File: src/rtl/mem_stage_lsu.sv
// mem_stage_lsu: memory-stage load/store unit driving a valid/ready dmem handshake and formatting load data
`ifndef DATA_WIDTH
`define DATA_WIDTH 32
`endif
module mem_stage_lsu #(
  parameter int RSP_TIMEOUT = 255
) (
  input  logic                   clk,
  input  logic                   rst_n,
  input  logic                   valid_m_i,
  input  logic                   mem_read_m_i,
  input  logic                   mem_write_m_i,
  input  logic [2:0]             funct3_m_i,
  input  logic [`DATA_WIDTH-1:0] alu_result_m_i,
  input  logic [`DATA_WIDTH-1:0] write_data_m_i,
  output logic                   stall_m_o,
  output logic [`DATA_WIDTH-1:0] read_data_m_o,
  output logic                   misaligned_o,
  output logic                   bus_err_o,
  output logic                   dmem_req_valid_o,
  input  logic                   dmem_req_ready_i,
  output logic                   dmem_req_we_o,
  output logic [`DATA_WIDTH-1:0] dmem_req_addr_o,
  output logic [3:0]             dmem_req_be_o,
  output logic [`DATA_WIDTH-1:0] dmem_req_wdata_o,
  input  logic                   dmem_rsp_valid_i,
  input  logic [`DATA_WIDTH-1:0] dmem_rsp_rdata_i
);
  localparam int DW = `DATA_WIDTH;
  localparam int CW = $clog2(RSP_TIMEOUT + 1);
  typedef enum logic [1:0] {IDLE, REQ, RESP, DONE} state_t;
  state_t state, state_nx;
  logic [CW-1:0] cnt;
  logic [DW-1:0] addr_q, wdata_q, wdata_d, shifted, fmt;
  logic [3:0] be_q, be_d;
  logic [2:0] f3_q;
  logic we_q, is_b, is_h, mis, start, acc, tmo;
  // bu/hu encodings are load-only; as store sizes they fall back to word
  always_comb begin
    is_b = funct3_m_i == 3'b000 || (!mem_write_m_i && funct3_m_i == 3'b100);
    is_h = funct3_m_i == 3'b001 || (!mem_write_m_i && funct3_m_i == 3'b101);
    mis = is_h ? alu_result_m_i[0] : !is_b && alu_result_m_i[1:0] != 2'b00;
    misaligned_o = valid_m_i && (mem_read_m_i || mem_write_m_i) && mis;
    start = valid_m_i && (mem_read_m_i || mem_write_m_i) && !mis;
    be_d = is_b ? 4'b0001 << alu_result_m_i[1:0] : is_h ? 4'b0011 << {alu_result_m_i[1], 1'b0} : 4'b1111;
    wdata_d = is_b ? {4{write_data_m_i[7:0]}} : is_h ? {2{write_data_m_i[15:0]}} : write_data_m_i;
    shifted = dmem_rsp_rdata_i >> {addr_q[1:0], 3'b000};
    fmt = f3_q == 3'b000 ? {{(DW-8){shifted[7]}}, shifted[7:0]} :
          f3_q == 3'b100 ? {{(DW-8){1'b0}}, shifted[7:0]} :
          f3_q == 3'b001 ? {{(DW-16){shifted[15]}}, shifted[15:0]} :
          f3_q == 3'b101 ? {{(DW-16){1'b0}}, shifted[15:0]} : shifted;
    acc = state == REQ && dmem_req_ready_i;
    tmo = state == RESP && !dmem_rsp_valid_i && cnt == CW'(RSP_TIMEOUT);
    state_nx = state == IDLE ? (start ? REQ : IDLE) :
               state == REQ  ? (acc ? (we_q ? DONE : RESP) : REQ) :
               state == RESP ? (dmem_rsp_valid_i || tmo ? DONE : RESP) : IDLE;
    stall_m_o = (state == IDLE && start) || state == REQ || state == RESP;
    dmem_req_valid_o = state == REQ;
  end
  assign dmem_req_we_o = we_q;
  assign dmem_req_addr_o = {addr_q[DW-1:2], 2'b00};
  assign dmem_req_be_o = be_q;
  assign dmem_req_wdata_o = wdata_q;
  always_ff @(posedge clk or negedge rst_n)
    if (!rst_n) begin
      state <= IDLE;
      cnt <= '0;
      addr_q <= '0;
      wdata_q <= '0;
      be_q <= '0;
      f3_q <= '0;
      we_q <= 1'b0;
      read_data_m_o <= '0;
      bus_err_o <= 1'b0;
    end else begin
      state <= state_nx;
      cnt <= state == RESP ? cnt + 1'b1 : '0;
      bus_err_o <= tmo;
      if (state == IDLE && start) begin
        addr_q <= alu_result_m_i;
        wdata_q <= wdata_d;
        be_q <= be_d;
        f3_q <= funct3_m_i;
        we_q <= mem_write_m_i;
      end
      if (state == RESP && (dmem_rsp_valid_i || tmo))
        read_data_m_o <= dmem_rsp_valid_i ? fmt : '0;
    end
endmodule

File: config.mk
export PLATFORM = ihp-sg13g2
export DESIGN_NAME = mem_stage_lsu
export DESIGN_NICKNAME = d
export VERILOG_FILES = /design/src/rtl/mem_stage_lsu.sv
export SDC_FILE = /design/constraint.sdc
export NUM_CORES = 1
export LEC_CHECK = 0
export ABC_AREA = 1
export BUFFER_PORTS_ARGS = -buffer_cell sg13g2_buf_2
export CELL_PAD_IN_SITES_DETAIL_PLACEMENT = 0
export CELL_PAD_IN_SITES_GLOBAL_PLACEMENT = 1
export CORE_MARGIN = 18
export CORE_UTILIZATION = 36
export DETAILED_ROUTE_END_ITERATION = 12
export HOLD_SLACK_MARGIN = 0.08
export PLACE_DENSITY = 0.84
export SLEW_MARGIN = 0
export SYNTH_ARGS = -nofsm -noshare
export SYNTH_HDL_FRONTEND = slang
export SYNTH_SLANG_ARGS = --single-unit
File: constraint.sdc
create_clock -name clk -period 0.95 [get_ports clk]
set_input_delay 0.095 -clock clk [delete_from_list [all_inputs] [get_ports clk]]
set_output_delay 0.095 -clock clk [all_outputs]
set_load 0.1 [all_outputs]
==> results of run 1 <==
[per-stage QoR]
| step | hold WS (ns) | setup WS (ns) |
|---|---|---|
| 2_1_floorplan | 0.192 | -0.350 |
| 3_3_place_gp | 0.258 | -0.184 |
| 3_5_place_dp | 0.262 | -0.197 |
| 4_1_cts | 0.0922 | -0.279 |
| 5_1_grt | 0.116 | -0.330 |
| 6_report | 0.109 | -0.242 |
[cells by family after synthesis]
logic type / after synthesis / share of synthesized area
simple gates: 355 / 0.249
buf+inv: 170 / 0.138
compound gates: 140 / 0.113
flops: 115 / 0.500
other cells: 1 / 0.000644
[critical path, delay by kind of cell, from the launching register on]
kind	cells	cell delay, ns
buffers and inverters	3	0.22
and+or+nand+nor	3	0.33
DFF	1	0.19
[power by group]
group / internal (uW) / switching (uW) / total [uW]
clock network: 5030 / 1940 / 6970
registers: 9430 / 741 / 10200
logic: 3960 / 9960 / 13900
[per-layer routing]
metal	GRT usage	wire (um)	vias up
Metal1	-	-	3420
Metal2	0.213	16000	2748
Metal3	0.140	13100	76
Metal4	0.00107	380	4
Metal5	0.00147	141	-
[registers in the layout, indices dropped and copies added (netlist names)]
signal            cells
addr_q               32
dmem_req_wdata_o     32
read_data_m_o        32
cnt                   8
dmem_req_be_o         4
f3_q                  3
state                 2
bus_err_o             1
dmem_req_we_o         1
[path summary, 6_finish.rpt]
path / endpoint / slack (ns) / cells past startpoint
setup / recovery: stall_m_o / -0.24 / 6
hold / removal: read_data_m_o[10] / 0.11 / 7
setup reg to reg: read_data_m_o[6] / -0.20 / 10
hold reg to reg: read_data_m_o[30] / 0.29 / 2
max in group asynchronous: addr_q[4] / 0.23 / 4
min in group asynchronous: cnt[4] / 0.44 / 3
[synth_stat cells]
cell type / n / area, um^2
nand2_1: 188 / 1360
dfrbpq_1: 115 / 5630
o21ai_1: 93 / 844
inv_1: 86 / 468
nand3_1: 67 / 608
nor2_1: 62 / 450
a21oi_1: 46 / 417
buf_1: 42 / 305
buf_8: 23 / 543
nor3_1: 11 / 99.8
buf_2: 10 / 90.7
nand2b_1: 9 / 81.6
nand2_2: 7 / 76.2
buf_4: 6 / 87.1
nor2b_1: 4 / 36.3
nand4_1: 2 / 21.8
a22oi_1: 1 / 10.8
and2_1: 1 / 9.07
buf_16: 1 / 45.4
inv_2: 1 / 7.26
inv_4: 1 / 10.9
nand2b_2: 1 / 14.5
nand3b_1: 1 / 12.7
nor2b_2: 1 / 12.7
nor3_2: 1 / 16.3
tielo: 1 / 7.26
[layout make-up]
class                   count  share of cell area
multi-input cells         495               0.237
tie cells                   2            0.000830
flip-flops and latches    115               0.322
repair buffers            462               0.321
clock inverters            13             0.00404
clock buffers              50              0.0864
inverters                  88              0.0287
[repair_timing]
action                                  CTS  global route
endpoints found under the hold margin    92             0
pin swaps                                 6             6
setup buffers                             9             4
endpoints found under the setup margin  104           116
resized for setup                        36            16
hold buffers                             85             0
[placed cells by master, fill, tap and decap left out, types with 6 or more instances in the layout]
master         instances
buf_2                235
nand2_1              184
dfrbpq_1             112
inv_1                 96
o21ai_1               93
dlygate4sd3_1         85
buf_1                 81
buf_8                 74
nand3_1               67
nor2_1                59
a21oi_1               46
buf_16                24
buf_4                 13
nand2_2               11
nand2b_1               9
nor3_2                 6
nor3_1                 6
==> flow_metrics.tcl, run 1 <==
set metrics [dict create \
    violations "max-fanout violations, negative setup slack" \
    start_util 0.367 \
    synth_cell_types 26 \
    hp-start "dmem_rsp_rdata_i[18]" \
    gp_congestion 0.581 \
    drc 0 \
    fin_crit_sh 1.25 \
    clk_latency_ns 0.36 \
    cts_max_level 5 \
    synthCells 781 \
    drv_fanout 1 \
    numPlacedInstances 1067 \
    synth_area_mm2 0.0113 \
    synth_area_per_cell_um2 14.4 \
    drtPass1Iterations 4 \
    grt_pass1_wl_um 44900 \
    vias_per_cell 5.10 \
    stdcell_area_mm2 0.0175 \
    seqCellArea_mm2 0.00564 \
    max_slew.worst_pin.slew_ns 0.239 \
    numPortBuffers 208 \
    drive_above_1_share 0.308 \
    critPathKind "reg2out" \
    fmax_mhz 839 \
    slowest_delay_ns 0.19 \
    ios 211 \
    numCtsBuffers 49 \
    cp-startpoint "state[1]" \
    setup_viol 101 \
    synth_warnings 1 \
    fin_nets 1319 \
    critPathSlowestCell "dfrbpq_2" \
    wirelength_um 29600 \
    grt_pass1_vias 6655 \
    slew_viol_final 0 \
    cts_buffer_depth 3 \
    hold_viol_final 0 \
    tap_cells 0 \
    antenna_left 0 \
    syn2layout_area_growth_pct 55.2 \
    antenna_found_initial 0 \
    cap_violations 0 \
    hold_path_class "in2reg" \
    grt_max_degree 17 \
    place_hpwl_um 22200 \
    power_density_mw_per_mm2 1780 \
    fin_setup_tns_ns -9.74 \
    critPathRequiredTime_ns 0.85 \
    overflow 0 \
    fillers 1663 \
    power_leakage_uw 0.990 \
    r2r_start "state[1]" \
    status "finished with violations" \
    die_w_um 213 \
    ys_ff_latch 115 \
    layout_setup_ws_ns -0.242 \
    relSlewSlack 0.905 \
    core_area_mm2 0.0307 \
    worst_setup_path_end_kind "output pin" \
    clock_skew_ns 0.00494 \
    post_drt_wl_per_cell_um 24.2 \
    fin_util 0.570 \
    track_usage 0.0869 \
    fin_cells 1225 \
    crit_chain "nor3_2 -> nor2b_2 -> buf_8 -> inv_8 -> nand3_1 -> buf_16" \
    clock_sinks 115 \
    num_rows 46 \
    drt_iter0_drc 256 \
    synth_seq_area_share 0.500 \
    arrival_ns 1.10 \
    die_h_um 213 \
    die_area_mm2 0.0453 \
    crit_path_start_kind "flip-flop" \
    clk_pin_slew_ns 0.02 \
    post_dp_cell_area_mm2 0.0141 \
    cts_root_buffer "buf_8" \
    power_uw 31100 \
    cp_max_fo 3 \
    multi_input_area_mm2 0.00414 \
    antennaDiodeCount 0 \
    cts_tree "built" \
    rsz0062_at_grt "true" \
    ir_drop_mv 25.9 \
    vias 6248 \
    post-route-min-period_ns 1.19 \
]
Power figures use the tool's default switching activity.
==> inputs of run 2 (changes only) <==
--- a/config.mk
+++ b/config.mk
@@ -13,7 +13,7 @@
 export CORE_UTILIZATION = 36
 export DETAILED_ROUTE_END_ITERATION = 12
 export HOLD_SLACK_MARGIN = 0.08
-export PLACE_DENSITY = 0.84
+export PLACE_DENSITY_LB_ADDON = 0.1
 export SLEW_MARGIN = 0
 export SYNTH_ARGS = -nofsm -noshare
 export SYNTH_HDL_FRONTEND = slang
==> run 2 against run 1 <==
- the run still ends with max-fanout violations, negative setup slack unresolved
- utilization down 0.15 points
- clock power is essentially flat
- first-iteration DRC count is 9.4% lower
- clock skew grew 0.00089 ns
- via count grew 3.3%
- cell area shrank 0.26%
- flip-flop and latch count unchanged
- cell count increased by 1.1%
==> flow_metrics.tcl, run 2 (same netlist as run 1, synthesis figures left out) <==
set metrics [dict create \
    grt_pass1_vias 6785 \
    critPathSlowestCell "dfrbpq_2" \
    antennaDiodeCount 0 \
    mostFrequentLayoutCell "buf_2" \
    crit_cells 6 \
    cp_top_family "simple AND/OR/NAND/NOR gates" \
    dp_slack_ns -0.278 \
    rr_worst_depth 9 \
    antenna_left 0 \
    hold-path-cell-count 7 \
    worst_setup_path_end_kind "output pin" \
    die_area_mm2 0.0453 \
    max_slew.worst_pin.slew_ns 0.242 \
    num_rows 46 \
    drc 0 \
    drive_above_1_share 0.299 \
    wirelength_um 29800 \
    vias_per_cell 5.21 \
    rsz0062_at_grt "true" \
    start_util 0.367 \
    core_area_mm2 0.0307 \
    fin_cells 1238 \
    post-route-min-period_ns 1.20 \
    crit_path_start_kind "flip-flop" \
    numPlacedInstances 1074 \
    vias 6452 \
    power_density_mw_per_mm2 1780 \
    clock_skew_ns 0.00583 \
    numPortBuffers 208 \
    drt_iter0_drc 232 \
    slew_viol_final 0 \
    clk_pin_slew_ns 0.02 \
    post_drt_wl_per_cell_um 24.1 \
    grt_pass1_wl_um 45700 \
    overflow 0 \
    ir_drop_mv 21.7 \
    drv_fanout 1 \
    ios 211 \
    power_leakage_uw 0.983 \
    status "finished with violations" \
    critPathRequiredTime_ns 0.85 \
    place_hpwl_um 23400 \
    cap_violations 0 \
    die_w_um 213 \
    grt_max_degree 17 \
    numCtsBuffers 49 \
    layout_common_cells "227 x buf_2, 183 x nand2_1, 111 x dfrbpq_1" \
    cts_buffer_depth 3 \
    hold_viol_final 0 \
    die_h_um 213 \
    arrival_ns 1.10 \
    clock_sinks 115 \
    relSlewSlack 0.903 \
    cts_tree "built" \
    fin_crit_sh 1.26 \
    crit_buf_inv 3 \
    critPathKind "reg2out" \
    track_usage 0.0881 \
    syn2layout_area_growth_pct 54.8 \
    gp_congestion 0.582 \
    fmax_mhz 837 \
    fin_nets 1333 \
    drtPass1Iterations 4 \
    clk_latency_ns 0.37 \
    slowest_delay_ns 0.19 \
    antenna_found_initial 0 \
    cts_root_buffer "buf_8" \
    cts_max_level 5 \
    layout_setup_ws_ns -0.245 \
    setup_viol 104 \
    cp_max_fo 2 \
    hold_path_class "in2reg" \
    tap_cells 0 \
    crit_chain "nor3_2 -> nor2b_2 -> buf_8 -> inv_8 -> nand3_1 -> buf_16" \
    violations "max-fanout violations, negative setup slack" \
]
-- run 2: changes by cell type in the layout (fill, tap and decap cells not counted), moves of 2 or more --
cell / delta
buf_4: +6
buf_16: -4
buf_1: +19
buf_8: -2
buf_2: -8
dlygate4sd3_1: +2
-- run 2: timing repair --
action	4_1_cts	5_1_grt
setup buffers	13	5
endpoints found under the hold margin	88	0
hold buffers	87	0
gates resized for setup	39	25
pin swaps	5	3
endpoints found under the setup margin	111	117
-- run 2: per-layer routing --
layer | vias to the layer above | track usage | routed length [um]
Metal3 | 66 | 0.137 | 12700
Metal4 | 2 | 0 | 310
Metal2 | 2938 | 0.224 | 16700
Metal1 | 3446 | - | -
Metal5 | - | 0 | 12
-- run 2: path summary, 6_finish.rpt --
path	startpoint	to	slack (ns)
max	state[0]	stall_m_o	-0.25
min	dmem_rsp_rdata_i[19]	read_data_m_o[11]	0.1
max reg2reg	state[1]	read_data_m_o[25]	-0.18
min reg2reg	read_data_m_o[1]	read_data_m_o[1]	0.29
max in group asynchronous	rst_n	read_data_m_o[4]	0.17
min in group asynchronous	rst_n	state[1]	0.12
-- run 2: area by class of cell --
| class | instances | area (um^2) |
|---|---|---|
| multi-input cells | 495 | 4140 |
| fillers | 1714 | 13300 |
| inverters | 88 | 503 |
| repair buffers | 476 | 5580 |
| clock inverters | 13 | 70.8 |
| flip-flops and latches | 115 | 5640 |
| tie cells | 2 | 14.5 |
| clock buffers | 49 | 1500 |
-- run 2: stage by stage --
stage	setup TNS, ns	hold slack [ns]	power, uW	util	area (um^2)
2_1_floorplan	-0.437	0.192	20200	-	11300
3_3_place_gp	-13.69	0.260	23600	0.455	14000
3_5_place_dp	-14.96	0.264	23800	0.456	14000
4_1_cts	-16.62	0.0802	31200	0.564	17300
5_1_grt	-21.75	0.107	32500	0.568	17500
6_report	-10.07	0.0983	31100	0.568	17500
-- run 2: where the power goes --
part           switching, uW  internal (uW)
clock                   1950           5020
sequential               747           9430
combinational          10000           3940
total                  12700          18400
-- run 2: worst min-delay path, stage by stage --
cell and delay, ns:
buf_2 0.06, inv_1 0.05, o21ai_1 0.06, nand2_1 0.04, nand2_1 0.05, nand2_1 0.04, nand2_1 0.04
